**config.mk**
```make
export PLATFORM = ihp-sg13g2
export DESIGN_NAME = sw_align_ctrl
export DESIGN_NICKNAME = d
export VERILOG_FILES = /design/src/rtl/sw_align_ctrl.sv
export SDC_FILE = /design/constraint.sdc
export NUM_CORES = 1
export LEC_CHECK = 0
export BUFFER_PORTS_ARGS = -buffer_cell sg13g2_buf_4
export CAP_MARGIN = 20
export CORE_ASPECT_RATIO = 0.6
export CORE_MARGIN = 22
export CORE_UTILIZATION = 53
export DETAILED_ROUTE_END_ITERATION = 8
export GPL_TIMING_DRIVEN = 0
export PLACE_DENSITY = 0.88
export SKIP_CTS_REPAIR_TIMING = 1
export SYNTH_ARGS = -nofsm -noshare
export SYNTH_HDL_FRONTEND = slang
export SYNTH_SLANG_ARGS = --single-unit
```
**constraint.sdc**
```tcl
create_clock -name clk -period 1.5 [get_ports clk]
set_input_delay 0.3 -clock clk [delete_from_list [all_inputs] [get_ports clk]]
set_output_delay 0.3 -clock clk [all_outputs]
set_load 0.01 [all_outputs]
```
**src/rtl/sw_align_ctrl.sv**
```systemverilog
// Purpose: Smith-Waterman PE-array sequencer; loads query/database bytes, streams bases, tracks best score.
// Latency: start accepted at edge T -> output_valid at edge T + DLEN/4 + DLEN + QLEN (56 with defaults).
// Backpressure: none; start is taken only while ready=1, abort wins over start, nothing is queued.
//
// Ports:
//   clk, rst_n                   clock, asynchronous active-low reset
//   start, abort                 job request (accepted while ready) / synchronous job abort
//   query_seq_in, database_seq_in  4 packed 2-bit bases per byte, [7:6] is the lowest index
//   ready, output_valid          idle-or-done / result valid (held until next start or abort)
//   score, end_pos               best local score and the database index where it occurred
//   q_wr_en, q_wr_addr, q_wr_data  query byte write into PE group q_wr_addr
//   array_clr                    clear all PE H/E/F registers
//   d_valid, d_base              database base stream into PE0
//   pe_score_vld, pe_score, pe_dpos  cell score candidates coming back from the array
module sw_align_ctrl #(
  parameter int QLEN    = 16,
  parameter int DLEN    = 32,
  parameter int SCORE_W = 7,
  parameter int POS_W   = 5
) (
  input  logic               clk,
  input  logic               rst_n,
  input  logic               start,
  input  logic               abort,
  input  logic [7:0]         query_seq_in,
  input  logic [7:0]         database_seq_in,
  output logic               ready,
  output logic               output_valid,
  output logic [SCORE_W-1:0] score,
  output logic [POS_W-1:0]   end_pos,
  output logic               q_wr_en,
  output logic [1:0]         q_wr_addr,
  output logic [7:0]         q_wr_data,
  output logic               array_clr,
  output logic               d_valid,
  output logic [1:0]         d_base,
  input  logic               pe_score_vld,
  input  logic [SCORE_W-1:0] pe_score,
  input  logic [POS_W-1:0]   pe_dpos
);

  localparam int NWORDS = DLEN / 4;
  localparam int CNT_W  = $clog2(DLEN);
  localparam int WA_W   = CNT_W - 2;

  localparam logic [CNT_W-1:0] LOAD_LAST  = CNT_W'(NWORDS - 1);
  localparam logic [CNT_W-1:0] STRM_LAST  = CNT_W'(DLEN - 1);
  localparam logic [CNT_W-1:0] DRAIN_LAST = CNT_W'(QLEN - 1);
  localparam logic [CNT_W-1:0] QWORDS     = CNT_W'(QLEN / 4);

  typedef enum logic [2:0] {
    ST_IDLE   = 3'd0,
    ST_LOAD   = 3'd1,
    ST_STREAM = 3'd2,
    ST_DRAIN  = 3'd3,
    ST_DONE   = 3'd4
  } state_t;

  state_t             r_state;
  logic [CNT_W-1:0]   r_cnt;
  logic [7:0]         r_dbuf [NWORDS];
  logic [SCORE_W-1:0] r_best;
  logic [POS_W-1:0]   r_best_pos;

  logic               r_ready;
  logic               r_output_valid;
  logic [SCORE_W-1:0] r_score;
  logic [POS_W-1:0]   r_end_pos;
  logic               r_q_wr_en;
  logic [1:0]         r_q_wr_addr;
  logic [7:0]         r_q_wr_data;
  logic               r_array_clr;
  logic               r_d_valid;
  logic [1:0]         r_d_base;

  logic [CNT_W-1:0]   w_nxt_i;
  logic [7:0]         w_word;
  logic [1:0]         w_nxt_base;
  logic               w_track;
  logic [SCORE_W-1:0] w_best_nxt;
  logic [POS_W-1:0]   w_pos_nxt;

  // d_base is registered, so look one base ahead: index 0 when leaving LOAD, i+1 while streaming.
  assign w_nxt_i = (r_state == ST_STREAM) ? r_cnt + CNT_W'(1) : '0;
  assign w_word  = r_dbuf[w_nxt_i[CNT_W-1:2]];

  always_comb begin
    w_nxt_base = w_word[7:6];
    case (w_nxt_i[1:0])
      2'd0:    w_nxt_base = w_word[7:6];
      2'd1:    w_nxt_base = w_word[5:4];
      2'd2:    w_nxt_base = w_word[3:2];
      default: w_nxt_base = w_word[1:0];
    endcase
  end

  // Strictly-greater update so a tie keeps the earlier position.
  assign w_track    = ((r_state == ST_STREAM) || (r_state == ST_DRAIN)) &&
                      pe_score_vld && (pe_score > r_best);
  assign w_best_nxt = w_track ? pe_score : r_best;
  assign w_pos_nxt  = w_track ? pe_dpos  : r_best_pos;

  always_ff @(posedge clk or negedge rst_n) begin
    if (!rst_n) begin
      r_state        <= ST_IDLE;
      r_cnt          <= '0;
      r_best         <= '0;
      r_best_pos     <= '0;
      r_ready        <= 1'b1;
      r_output_valid <= 1'b0;
      r_score        <= '0;
      r_end_pos      <= '0;
      r_q_wr_en      <= 1'b0;
      r_q_wr_addr    <= '0;
      r_q_wr_data    <= '0;
      r_array_clr    <= 1'b0;
      r_d_valid      <= 1'b0;
      r_d_base       <= '0;
      for (int k = 0; k < NWORDS; k++) r_dbuf[k] <= '0;
    end else begin
      // Single-cycle strobes default low.
      r_q_wr_en   <= 1'b0;
      r_array_clr <= 1'b0;
      r_d_valid   <= 1'b0;
      r_d_base    <= '0;
      if (abort) begin
        r_state        <= ST_IDLE;
        r_cnt          <= '0;
        r_ready        <= 1'b1;
        r_output_valid <= 1'b0;
        r_score        <= '0;
        r_end_pos      <= '0;
        r_best         <= '0;
        r_best_pos     <= '0;
        r_array_clr    <= 1'b1;
      end else begin
        case (r_state)
          ST_IDLE, ST_DONE: begin
            if (start) begin
              r_state        <= ST_LOAD;
              r_cnt          <= '0;
              r_ready        <= 1'b0;
              r_output_valid <= 1'b0;
              r_score        <= '0;
              r_end_pos      <= '0;
              r_best         <= '0;
              r_best_pos     <= '0;
              // Single-word database: the first LOAD cycle is also the last.
              if (LOAD_LAST == '0) r_array_clr <= 1'b1;
            end
          end
          ST_LOAD: begin
            r_dbuf[r_cnt[WA_W-1:0]] <= database_seq_in;
            r_best     <= '0;
            r_best_pos <= '0;
            if (r_cnt < QWORDS) begin
              r_q_wr_en   <= 1'b1;
              r_q_wr_addr <= r_cnt[1:0];
              r_q_wr_data <= query_seq_in;
            end
            if (r_cnt == LOAD_LAST) begin
              r_state   <= ST_STREAM;
              r_cnt     <= '0;
              r_d_valid <= 1'b1;
              r_d_base  <= w_nxt_base;
            end else begin
              r_cnt <= r_cnt + CNT_W'(1);
              // Registered strobe: raise it so it is visible during the last LOAD cycle.
              if (r_cnt + CNT_W'(1) == LOAD_LAST) r_array_clr <= 1'b1;
            end
          end
          ST_STREAM: begin
            r_best     <= w_best_nxt;
            r_best_pos <= w_pos_nxt;
            if (r_cnt == STRM_LAST) begin
              r_state <= ST_DRAIN;
              r_cnt   <= '0;
            end else begin
              r_cnt     <= r_cnt + CNT_W'(1);
              r_d_valid <= 1'b1;
              r_d_base  <= w_nxt_base;
            end
          end
          ST_DRAIN: begin
            r_best     <= w_best_nxt;
            r_best_pos <= w_pos_nxt;
            if (r_cnt == DRAIN_LAST) begin
              // Include a candidate arriving in the final drain cycle.
              r_state        <= ST_DONE;
              r_cnt          <= '0;
              r_score        <= w_best_nxt;
              r_end_pos      <= w_pos_nxt;
              r_output_valid <= 1'b1;
              r_ready        <= 1'b1;
            end else begin
              r_cnt <= r_cnt + CNT_W'(1);
            end
          end
          default: begin
            r_state <= ST_IDLE;
            r_cnt   <= '0;
            r_ready <= 1'b1;
          end
        endcase
      end
    end
  end

  assign ready        = r_ready;
  assign output_valid = r_output_valid;
  assign score        = r_score;
  assign end_pos      = r_end_pos;
  assign q_wr_en      = r_q_wr_en;
  assign q_wr_addr    = r_q_wr_addr;
  assign q_wr_data    = r_q_wr_data;
  assign array_clr    = r_array_clr;
  assign d_valid      = r_d_valid;
  assign d_base       = r_d_base;

endmodule

```
-- Word level (Yosys, flattened, before mapping)
Cells that the tools add are included.
- word-level logic and storage cells: 117
- output and inout bits: 29
- register bits: 113
- bitwise operators: 3
- order comparisons: 5
- add/subtract/negate cells: 1
- reductions and logical operators: 17
- muxes and demuxes: 54
- eq/ne operators: 15
- operators with widths (kind ; number):
    bitwise mux 64 bit ; 1
    2-to-1 mux 5 bit ; 10
    2-to-1 mux 7 bit ; 5
    binary-select mux 8 bit (select 3 bit) ; 1
    demux 8 bit (select 3 bit) ; 1
    2-to-1 mux 8 bit ; 3
    one-hot mux 7 bit (3 select lines) ; 1
    one-hot mux 5 bit (4 select lines) ; 1
    2-to-1 mux 3 bit ; 5
    one-hot mux 5 bit (3 select lines) ; 1
    2-to-1 mux 1 bit ; 14
    one-hot mux 7 bit (2 select lines) ; 1
    one-hot mux 3 bit (4 select lines) ; 1
    equality test 5 x 3 -> 1 bit, second input constant ; 2
    one-hot mux 5 bit (2 select lines) ; 1
    AND reduction 3 bit ; 3
    greater-or-equal comparator 4 bit, second input constant ; 2
    inverter 3 -> 4 bit ; 2
    greater-than comparator 7 bit ; 1
    equality test 3 x 2 -> 1 bit, second input constant ; 2
    2-to-1 mux 2 bit ; 3
    != test 3 x 2 -> 1 bit, second input constant ; 2
    != test 3 bit, second input constant ; 2
    one-hot mux 2 bit (3 select lines) ; 1
    other kinds (23) ; 29

-- Depth between registers and ports, before layout
Gate-level depths: netlist of run 1.
- depth in word-level cells: 10
- gate-level depth with buffers: 11
- depth with buffers taken out: 7

-- Least setup slack after synthesis of run 1
Ideal clock, no wire load.
- path kind: reg-to-reg
- start point: register r_cnt[2]
- end point: register r_d_base[1], in the netlist d_base[1]
- arrival time: 1360 ps
- period minus slack after synthesis: 1477 ps
- cell stages (with the launch flop): 10
- buffers on the path: 2
- setup time: 117 ps
- setup slack: 23 ps
- cells stage by stage: dfrbpq_1 buf_8 and4_1 xnor2_1 buf_8 mux2_1 a221oi_1 or3_1 nand4_1 and2_1
- word-level cells in the longest chain between the ends: 10
- elaborated cells on any way between the ends: 13
- RTL lines (item ; line ; source):
    from (decl) ; 60 ; logic [CNT_W-1:0] r_cnt;
    from (signal assigned) ; 167 ; r_cnt <= r_cnt + CNT_W'(1);
    from (signal assigned) ; 179 ; r_cnt <= r_cnt + CNT_W'(1);
    from (signal assigned) ; 196 ; r_cnt <= r_cnt + CNT_W'(1);
    adder 5 x 1 -> 5 bit ; 84 ; assign w_nxt_i = (r_state == ST_STREAM) ? r_cnt + CNT_W'(1) : '0;
    2-to-1 mux 5 bit ; 84 ;
    inverter 3 -> 4 bit (not written as such) ; 85 ; assign w_word = r_dbuf[w_nxt_i[CNT_W-1:2]];
    binary-select mux 8 bit (select 3 bit) ; 85 ;
    2-to-1 mux 8 bit (not written as such) (2 in series) ; 85 ;
    one-hot mux 2 bit (3 select lines) ; 89 ; case (w_nxt_i[1:0])
    2-to-1 mux 2 bit, on equally long branches ; 175, 161 ;
    one-hot mux 2 bit (2 select lines) * ; 137 ; case (r_state)
    2-to-1 mux 2 bit * ; 126 ; if (abort) begin
    to (signal assigned) ; 165 ; r_d_base <= w_nxt_base;
    to (signal assigned) ; 181 ; r_d_base <= w_nxt_base;
    to (decl) ; 74 ; logic [1:0] r_d_base;
Mark *: on every way between the ends. The rest lies on a longest branch, timed or not. The select of a mux whose other input is x is not followed.
A chain may end at the register's enable or synchronous reset.

-- Worst setup path in the final report of run 1
Same ends and word-level chain as after synthesis.

==> flow_metrics.env, run 1 <==
export IMPL_synth_top_flop_cell="dfrbpq_1"
export IMPL_synth_ff_latch_count=113
export IMPL_skew_ns=0.0261
export IMPL_ios=62
export IMPL_tightestPinTransition_ns=0.356
export IMPL_finish_utilization_pct=72.8
export IMPL_core_sq_mm=0.0194
export IMPL_syn_nets=625
export IMPL_tritoncts="done"
export IMPL_crit_path_end_kind="flip-flop"
export IMPL_initial_utilization_pct=55.3
export IMPL_grt_use_total_pct=9.51
export IMPL_netlist_area_sq_mm=0.0107
export IMPL_multi_input_area_sq_mm=0.00470
export IMPL_ys_types=32
export IMPL_total_power_w=0.0119
export IMPL_power_density_mw_per_mm2=839
export IMPL_die_x_um=228
export IMPL_drv_fanout=1
export IMPL_cp_data_arrival_time_ns=1.99
export IMPL_grt_pass1_wl_um=38000
export IMPL_nFillCells=768
export IMPL_num_vias=5680
export IMPL_hold_violations=0
export IMPL_grt_max_degree=17
export IMPL_avgSynthCellArea_sq_um=18.1
export IMPL_rsz0062_at_grt="true"
export IMPL_cp_required_ns=1.75
export IMPL_io_buffers=52
export IMPL_synthTopCellsByArea="dfrbpq_1, mux2_1, nand3_1, nand2_1, a21oi_1"
export IMPL_overflow=0
export IMPL_post_dp_cell_area_sq_mm=0.0118
export IMPL_cp_buffers_inverters=4
export IMPL_setup_tns_ns=-1.70
export IMPL_gp_congestion=0.547
export IMPL_max_freq_mhz=573
export IMPL_drc=0
export IMPL_cp_max_fo=8
export IMPL_drv_cap=0
export IMPL_slowest_delay_ns=0.22
export IMPL_p_leak_nw=468
export IMPL_clkLatencyLatePin_ns=0.38
export IMPL_die_y_um=154
export IMPL_drive_gt1_share_pct=21.5
export IMPL_routed_wl_um=28000
export IMPL_finalSetupViolations=24
export IMPL_synth_top_area_share_pct=51.6
export IMPL_numCtsBuffers=49
export IMPL_nets=809
export IMPL_ir_drop_uv=15000
export IMPL_synth_cells=592
export IMPL_fin_crit_sh_pct=116
export IMPL_critical_path_top_delay_family="simple AND/OR/NAND/NOR gates"
export IMPL_period_minus_slack_ns=1.74
export IMPL_antenna_found_initial=0
export IMPL_clockBufferDepth=3
export IMPL_outcome="complete, but fails checks"
export IMPL_report_final_slew_viol_count=0
export IMPL_wl_per_cell_um=35.5
export IMPL_ff2ff_path_depth=11
export IMPL_criticalPathCategory="reg2reg"
export IMPL_syn_to_final_growth_pct=31.6
export IMPL_drt_vias_per_instance=7.20
export IMPL_max_slew_margin_pct=85.8
export IMPL_antenna_cells=0
export IMPL_drt_pass1_iter_count=4
export IMPL_cp_cell_sequence="buf_8, and4_1, xnor2_1, buf_8, buf_16, buf_16, mux2_1, a221oi_1, or3_1, nand4_1, and2_1"
export IMPL_path_clk_slew_ns=0.02
export IMPL_synth_commonest_cells="dfrbpq_1, mux2_1, nand3_1"
export IMPL_grt_pass1_vias=5403
export IMPL_cp_depth=11
export IMPL_nWellTaps=0
export IMPL_slowest_stage="nand4_1"
export IMPL_initialDrtViolationCount=518
export IMPL_min_path_type="in2reg"
export IMPL_cts_sinks=113
export IMPL_ctsRootBufferMaster="buf_8"
export IMPL_hold_depth=3
export IMPL_dp_final_hpwl_um=18500
export IMPL_stdcell_area_sq_mm=0.0141
export IMPL_cts_htree_levels=5
export IMPL_violations="fanout limit, setup timing"
export IMPL_rows=28
export IMPL_fin_ws_ns=-0.244
export IMPL_dieArea_sq_mm=0.0351
export IMPL_area_sequential_sq_mm=0.00555
export IMPL_ys_seq_area_share_pct=51.6
export IMPL_startpoint_type="flip-flop"
export IMPL_netlist_top_cell_by_area="dfrbpq_1"
export IMPL_synth_most_common_cell="dfrbpq_1"
export IMPL_antenna_left=0
export IMPL_yosysWarnings=1
## placed cells by master (no fill, tap or decap), types with 6 or more instances in the layout
master,instances
buf_4,56
nor2_1,18
nor3_1,14
buf_1,96
a21o_1,8
nand3_1,64
o21ai_1,28
dfrbpq_2,7
mux2_1,92
buf_8,45
dfrbpq_1,106
a21oi_1,33
nand4_1,10
buf_2,19
a22oi_1,6
inv_1,31
nand2_1,50
nor4_1,7
nand2b_1,15
buf_16,21
nand2_2,6
## worst min-delay path: stages
cell	delay, ns
buf_4	0.06
nand2_1	0.03
a21oi_1	0.05
## layer usage
metal | global-route usage (%) | wire (um) | up-vias
Metal1 | - | - | 2553
Metal2 | 20.3 | 12200 | 2664
Metal3 | 17.1 | 13100 | 423
Metal4 | 0.303 | 2420 | 40
Metal5 | 0.625 | 359 | -
## worst paths after layout
| check | startpoint | end | slack (ns) |
|---|---|---|---|
| max | r_cnt[2] | d_base[1] | -0.24 |
| min | pe_dpos[1] | r_best_pos[1] | 0.11 |
| max reg2reg | r_cnt[2] | d_base[1] | -0.24 |
| min reg2reg | score[6] | score[6] | 0.31 |
| max in group asynchronous | rst_n | q_wr_data[0] | 0.23 |
| min in group asynchronous | rst_n | r_state[0] | 0.54 |
## cells by family (layout without fill, tap and decap cells)
group                  Yosys count  in the layout  share of synthesized area [%]
XOR/XNOR                         6              6                          0.812
AND/OR/NAND/NOR                228            228                           19.1
buffers and inverters           72            269                           5.21
multiplexers                    93             93                           15.9
AO/OA/AOI/OAI                   80             80                           7.34
flip-flops                     113            113                           51.6
## state kept, by name, indices dropped and copies added (netlist names)
name / flops
array_clr: 1
d_base: 2
d_valid: 1
end_pos: 5
output_valid: 1
q_wr_addr: 2
q_wr_data: 8
q_wr_en: 1
r_best: 7
r_best_pos: 5
r_cnt: 5
r_dbuf: 64
r_state: 3
ready: 1
score: 7
## through the flow
stage | cells | hold WS, ns | setup WS [ns]
after floorplan | 592 | 0.282 | 0.0229
after global placement | 644 | 0.295 | -0.400
after detailed placement | 690 | 0.299 | -0.690
after CTS | 754 | 0.102 | -0.696
after global routing | 789 | 0.0623 | -0.235
final | 789 | 0.111 | -0.244
## report_power, final
part           total (W)  internal, W  switching [W]
Sequential       0.00524      0.00495       0.000280
Clock            0.00444      0.00319        0.00126
Combinational    0.00218      0.00108        0.00109
## final cells by class
| type | count | area share [%] |
|---|---|---|
| sequential | 113 | 39.3 |
| multi-input combinational | 407 | 33.3 |
| timing repair buffer | 142 | 12.2 |
| clock buffer | 49 | 10.7 |
| buffer | 46 | 3.37 |
| inverter | 17 | 0.668 |
| clock inverter | 15 | 0.578 |
Note: power is estimated with default switching activity, not from simulation.
==> run 2, diff against run 1 <==
PLACE_DENSITY = 0.78   (was 0.88)
==> flow_metrics.env, run 2 (synthesis gave the netlist of run 1 again) <==
export IMPL_ios=62
export IMPL_p_leak_nw=469
export IMPL_criticalPathCategory="reg2reg"
export IMPL_cp_max_fo=7
export IMPL_grt_pass1_vias=5372
export IMPL_cts_sinks=113
export IMPL_max_slew_margin_pct=85.7
export IMPL_grt_use_total_pct=9.44
export IMPL_io_buffers=52
export IMPL_cts_htree_levels=5
export IMPL_core_sq_mm=0.0194
export IMPL_nets=801
export IMPL_reg2reg_slack_ns=-0.20
export IMPL_drc=0
export IMPL_instances_no_fill=781
export IMPL_overflow=0
export IMPL_drv_fanout=1
export IMPL_cp_required_ns=1.75
export IMPL_min_path_type="in2reg"
export IMPL_hold_start="pe_dpos[2]"
export IMPL_tritoncts="done"
export IMPL_fin_ws_ns=-0.200
export IMPL_num_vias=5397
export IMPL_dp_final_hpwl_um=18200
export IMPL_power_density_mw_per_mm2=841
export IMPL_report_final_slew_viol_count=0
export IMPL_cp_data_arrival_time_ns=1.95
export IMPL_finalSetupViolations=10
export IMPL_placedCellCount=687
export IMPL_clockBufferDepth=3
export IMPL_largest_reg_flops=64
export IMPL_ir_drop_uv=44900
export IMPL_wl_per_cell_um=34.0
export IMPL_antenna_cells=0
export IMPL_syn_to_final_growth_pct=30.4
export IMPL_drt_vias_per_instance=6.91
export IMPL_grt_max_degree=17
export IMPL_fin_crit_sh_pct=113
export IMPL_final_common_cell="dfrbpq_1"
export IMPL_hold_path_endpoint="r_best_pos[2]"
export IMPL_outcome="complete, but fails checks"
export IMPL_rsz0062_at_grt="true"
export IMPL_period_minus_slack_ns=1.70
export IMPL_skew_ns=0.00653
export IMPL_top_register="r_dbuf"
export IMPL_ff2ff_path_depth=12
export IMPL_drv_cap=0
export IMPL_worstReg2RegEnd="d_base[1]"
export IMPL_startpoint_type="flip-flop"
export IMPL_clkLatencyLatePin_ns=0.37
export IMPL_hold_violations=0
export IMPL_r2r_start="r_cnt[2]"
export IMPL_dieArea_sq_mm=0.0351
export IMPL_crit_path_end_kind="flip-flop"
export IMPL_die_x_um=228
export IMPL_violations="fanout limit, setup timing"
export IMPL_ctsRootBufferMaster="buf_8"
export IMPL_grt_pass1_wl_um=37700
export IMPL_rows=28
export IMPL_nWellTaps=0
export IMPL_die_y_um=154
export IMPL_initialDrtViolationCount=384
export IMPL_antenna_found_initial=0
export IMPL_initial_utilization_pct=55.3
export IMPL_slowest_delay_ns=0.20
export IMPL_gp_congestion=0.522
export IMPL_numCtsBuffers=49
export IMPL_path_clk_slew_ns=0.02
export IMPL_drive_gt1_share_pct=21.6
export IMPL_slowest_stage="mux2_1"
export IMPL_hold_depth=3
export IMPL_antenna_left=0
export IMPL_max_freq_mhz=588
export IMPL_tightestPinTransition_ns=0.359
export IMPL_routed_wl_um=26600
export IMPL_final_cell_mix="dfrbpq_1, mux2_1, buf_1"
export IMPL_cp_cell_sequence="buf_8, and4_1, xnor2_1, buf_8, buf_16, buf_16, buf_1, mux2_1, nor2_1, or3_1, nand4_1, and2_1"
export IMPL_drt_pass1_iter_count=4
export IMPL_total_power_w=0.0118
-- run 2: where the power goes --
group / switching, W / internal (W)
clock: 0.00129 / 0.00318
sequential: 0.000269 / 0.00495
combinational: 0.00101 / 0.00106
total: 0.00257 / 0.00920
-- run 2: routing by layer --
| layer | vias to the layer above | wire (um) | GRT usage [%] |
|---|---|---|---|
| Metal1 | 2544 | - | - |
| Metal3 | 260 | 13000 | 17.5 |
| Metal4 | 35 | 1140 | 0.303 |
| Metal5 | - | 290 | 0.149 |
| Metal2 | 2558 | 12100 | 20.0 |
-- run 2: metrics by stage --
stage / instance area [sq um] / util [%] / setup WS, ns / hold slack, ns / TNS (ns)
after floorplan: 10700 / - / 0.0229 / 0.282 / 0
after global placement: 11500 / 59.2 / -0.429 / 0.293 / -8.67
after detailed placement: 11800 / 60.8 / -0.705 / 0.301 / -21.53
after CTS: 13400 / 69.0 / -0.718 / 0.109 / -8.51
after global routing: 14000 / 72.1 / -0.307 / 0.0975 / -1.56
final: 14000 / 72.1 / -0.200 / 0.123 / -0.447
-- run 2: cell type report --
class                      count  area [sq um]
sequential                   113          5550
fill                         789          5410
multi-input combinational    407          4710
timing repair buffer         135          1570
clock buffer                  49          1500
buffer                        45           494
inverter                      17          94.3
clock inverter                15          81.6
-- run 2: worst max path at each step --
stage	start	endpoint	slack (ns)	cells after the start
after global placement	r_cnt[2]	d_base[1]	-0.43	9
after global routing	r_cnt[2]	d_base[1]	-0.31	11
after floorplan	r_cnt[2]	d_base[1]	0.02	9
final	r_cnt[2]	d_base[1]	-0.20	12
after CTS	r_cnt[2]	d_base[1]	-0.72	10
after detailed placement	r_cnt[2]	d_base[1]	-0.71	10
-- run 2: critical path: cells and delay by family (launching register included) --
family        cells  cell delay [ns]
simple gates      5             0.62
flops             1             0.18
xor+xnor          1             0.13
mux               1             0.20
buf+inv           5             0.43
==> run 3, diff against run 2 <==
GPL_TIMING_DRIVEN = 1   (was 0)
PLACE_DENSITY = default   (was 0.78)
PLACE_DENSITY_LB_ADDON = 0.2   (was default)
==> flow_metrics.env, run 3 (synthesis gave the netlist of run 1 again) <==
export IMPL_skew_ns=0.00524
export IMPL_cp_required_ns=1.75
export IMPL_worstReg2RegEnd="d_base[0]"
export IMPL_wl_per_cell_um=32.0
export IMPL_hold_depth=3
export IMPL_reg2reg_slack_ns=0.04
export IMPL_grt_use_metal2_pct=21.5
export IMPL_crit_path_end_kind="flip-flop"
export IMPL_syn_to_final_growth_pct=29.1
export IMPL_largest_reg_flops=64
export IMPL_outcome="complete, but fails checks"
export IMPL_startpoint_type="flip-flop"
export IMPL_metal3_usage_pct=17.0
export IMPL_nets=799
export IMPL_hold_start="pe_dpos[1]"
export IMPL_io_buffers=61
export IMPL_max_slew_margin_pct=87.8
export IMPL_ctsRootBufferMaster="buf_8"
export IMPL_dp_final_hpwl_um=18300
export IMPL_rows=28
export IMPL_tritoncts="done"
export IMPL_cp_data_arrival_time_ns=1.70
export IMPL_min_path_type="in2reg"
export IMPL_setup_tns_ns=0
export IMPL_die_y_um=154
export IMPL_initialDrtViolationCount=290
export IMPL_cp_max_fo=8
export IMPL_criticalPathCategory="reg2reg"
export IMPL_period_minus_slack_ns=1.46
export IMPL_drv_fanout=1
export IMPL_top_register="r_dbuf"
export IMPL_clkLatencyLatePin_ns=0.37
export IMPL_dieArea_sq_mm=0.0351
export IMPL_hold_path_endpoint="r_best_pos[1]"
export IMPL_ir_drop_uv=10500
export IMPL_power_density_mw_per_mm2=837
export IMPL_p_leak_nw=461
export IMPL_grt_use_total_pct=9.52
export IMPL_antenna_cells=0
export IMPL_fin_ws_ns=0.0407
export IMPL_gp_congestion=0.506
export IMPL_ff2ff_path_depth=9
export IMPL_antenna_found_initial=0
export IMPL_drt_pass1_iter_count=4
export IMPL_metal4_usage_pct=0.0252
export IMPL_drive_gt1_share_pct=21.6
export IMPL_grt_max_degree=17
export IMPL_clockBufferDepth=3
export IMPL_num_vias=5235
export IMPL_violations="fanout limit"
export IMPL_grt_pass1_wl_um=38100
export IMPL_placedCellCount=707
export IMPL_fin_crit_sh_pct=97.3
export IMPL_r2r_start="r_cnt[1]"
export IMPL_drt_vias_per_instance=6.72
export IMPL_cts_sinks=113
export IMPL_final_common_cell="dfrbpq_1"
export IMPL_instances_no_fill=779
export IMPL_die_x_um=228
export IMPL_ios=62
export IMPL_initial_utilization_pct=55.3
export IMPL_report_final_slew_viol_count=0
export IMPL_grt_pass1_vias=5400
export IMPL_nWellTaps=0
export IMPL_core_sq_mm=0.0194
export IMPL_cts_htree_levels=5
export IMPL_numCtsBuffers=49
export IMPL_antenna_left=0
export IMPL_drc=0
export IMPL_busiest_layer="Metal2"
export IMPL_path_clk_slew_ns=0.03
export IMPL_routed_wl_um=25000
export IMPL_overflow=0
export IMPL_drv_cap=0
export IMPL_post_place_ws_ns=-0.107
export IMPL_max_freq_mhz=685
export IMPL_finalSetupViolations=0
export IMPL_final_cell_mix="dfrbpq_1, mux2_1, buf_1"
export IMPL_hold_violations=0
export IMPL_tightestPinTransition_ns=0.305
[run 3: changes by cell type in the layout (fill, tap and decap cells not counted), moves of 2 or more]
| cell | previous run | this run |
|---|---|---|
| buf_1 | 89 | 76 |
| dfrbpq_2 | 6 | 4 |
| buf_16 | 19 | 16 |
| dfrbpq_1 | 107 | 109 |
| buf_4 | 56 | 70 |
| nand2_2 | 9 | 4 |
| buf_8 | 45 | 40 |
| nand2_1 | 47 | 52 |
| buf_2 | 20 | 25 |
[run 3: report_power, final]
part	switching [W]	internal (W)
combinational	0.000939	0.000971
sequential	0.000296	0.00496
clock	0.00125	0.00318
[run 3: worst max-delay path by stage]
stage	from	end	slack (ns)	depth (start not counted)
2_1_floorplan	r_cnt[2]	d_base[1]	0.02	9
3_3_place_gp	pe_score[4]	r_best[1]	-0.08	9
3_5_place_dp	pe_score[4]	end_pos[1]	-0.11	9
4_1_cts	r_cnt[0]	end_pos[1]	-0.12	7
5_1_grt	r_cnt[4]	d_base[0]	-0.03	9
6_report	r_cnt[1]	d_base[0]	0.04	9
[run 3: per-stage QoR]
step	hold WS, ns	utilization [%]	cell area, sq um	total power (W)
2_1_floorplan	0.282	-	10700	0.00629
3_3_place_gp	0.295	62.2	12100	0.00699
3_5_place_dp	0.299	62.2	12100	0.00706
4_1_cts	0.103	70.4	13700	0.0115
5_1_grt	0.0977	71.4	13900	0.0120
6_report	0.122	71.4	13900	0.0116
[run 3: layer usage]
layer   wire, um  share of wire, %  vias up
Metal5        77              0.31        -
Metal4       875               3.5       11
Metal3     12300                49      198
Metal2     11700                47     2495
Metal1         -                 -     2531
[run 3: area by class of cell]
class / count / area, sq um
Clock buffer: 49 / 1500
Clock inverter: 15 / 81.6
Fill cell: 862 / 5550
Inverter: 17 / 94.3
Multi-Input combinational cell: 407 / 4670
Sequential cell: 113 / 5540
Timing Repair Buffer: 178 / 1960
[run 3: worst max-delay path, stage by stage, from the launching register on]
cell	delay (ns)
dfrbpq_2	0.21
and4_1	0.19
buf_1	0.20
a22oi_1	0.16
buf_1	0.10
nor3_1	0.09
nor3_1	0.06
a21oi_1	0.12
nor4_2	0.07
or3_1	0.15
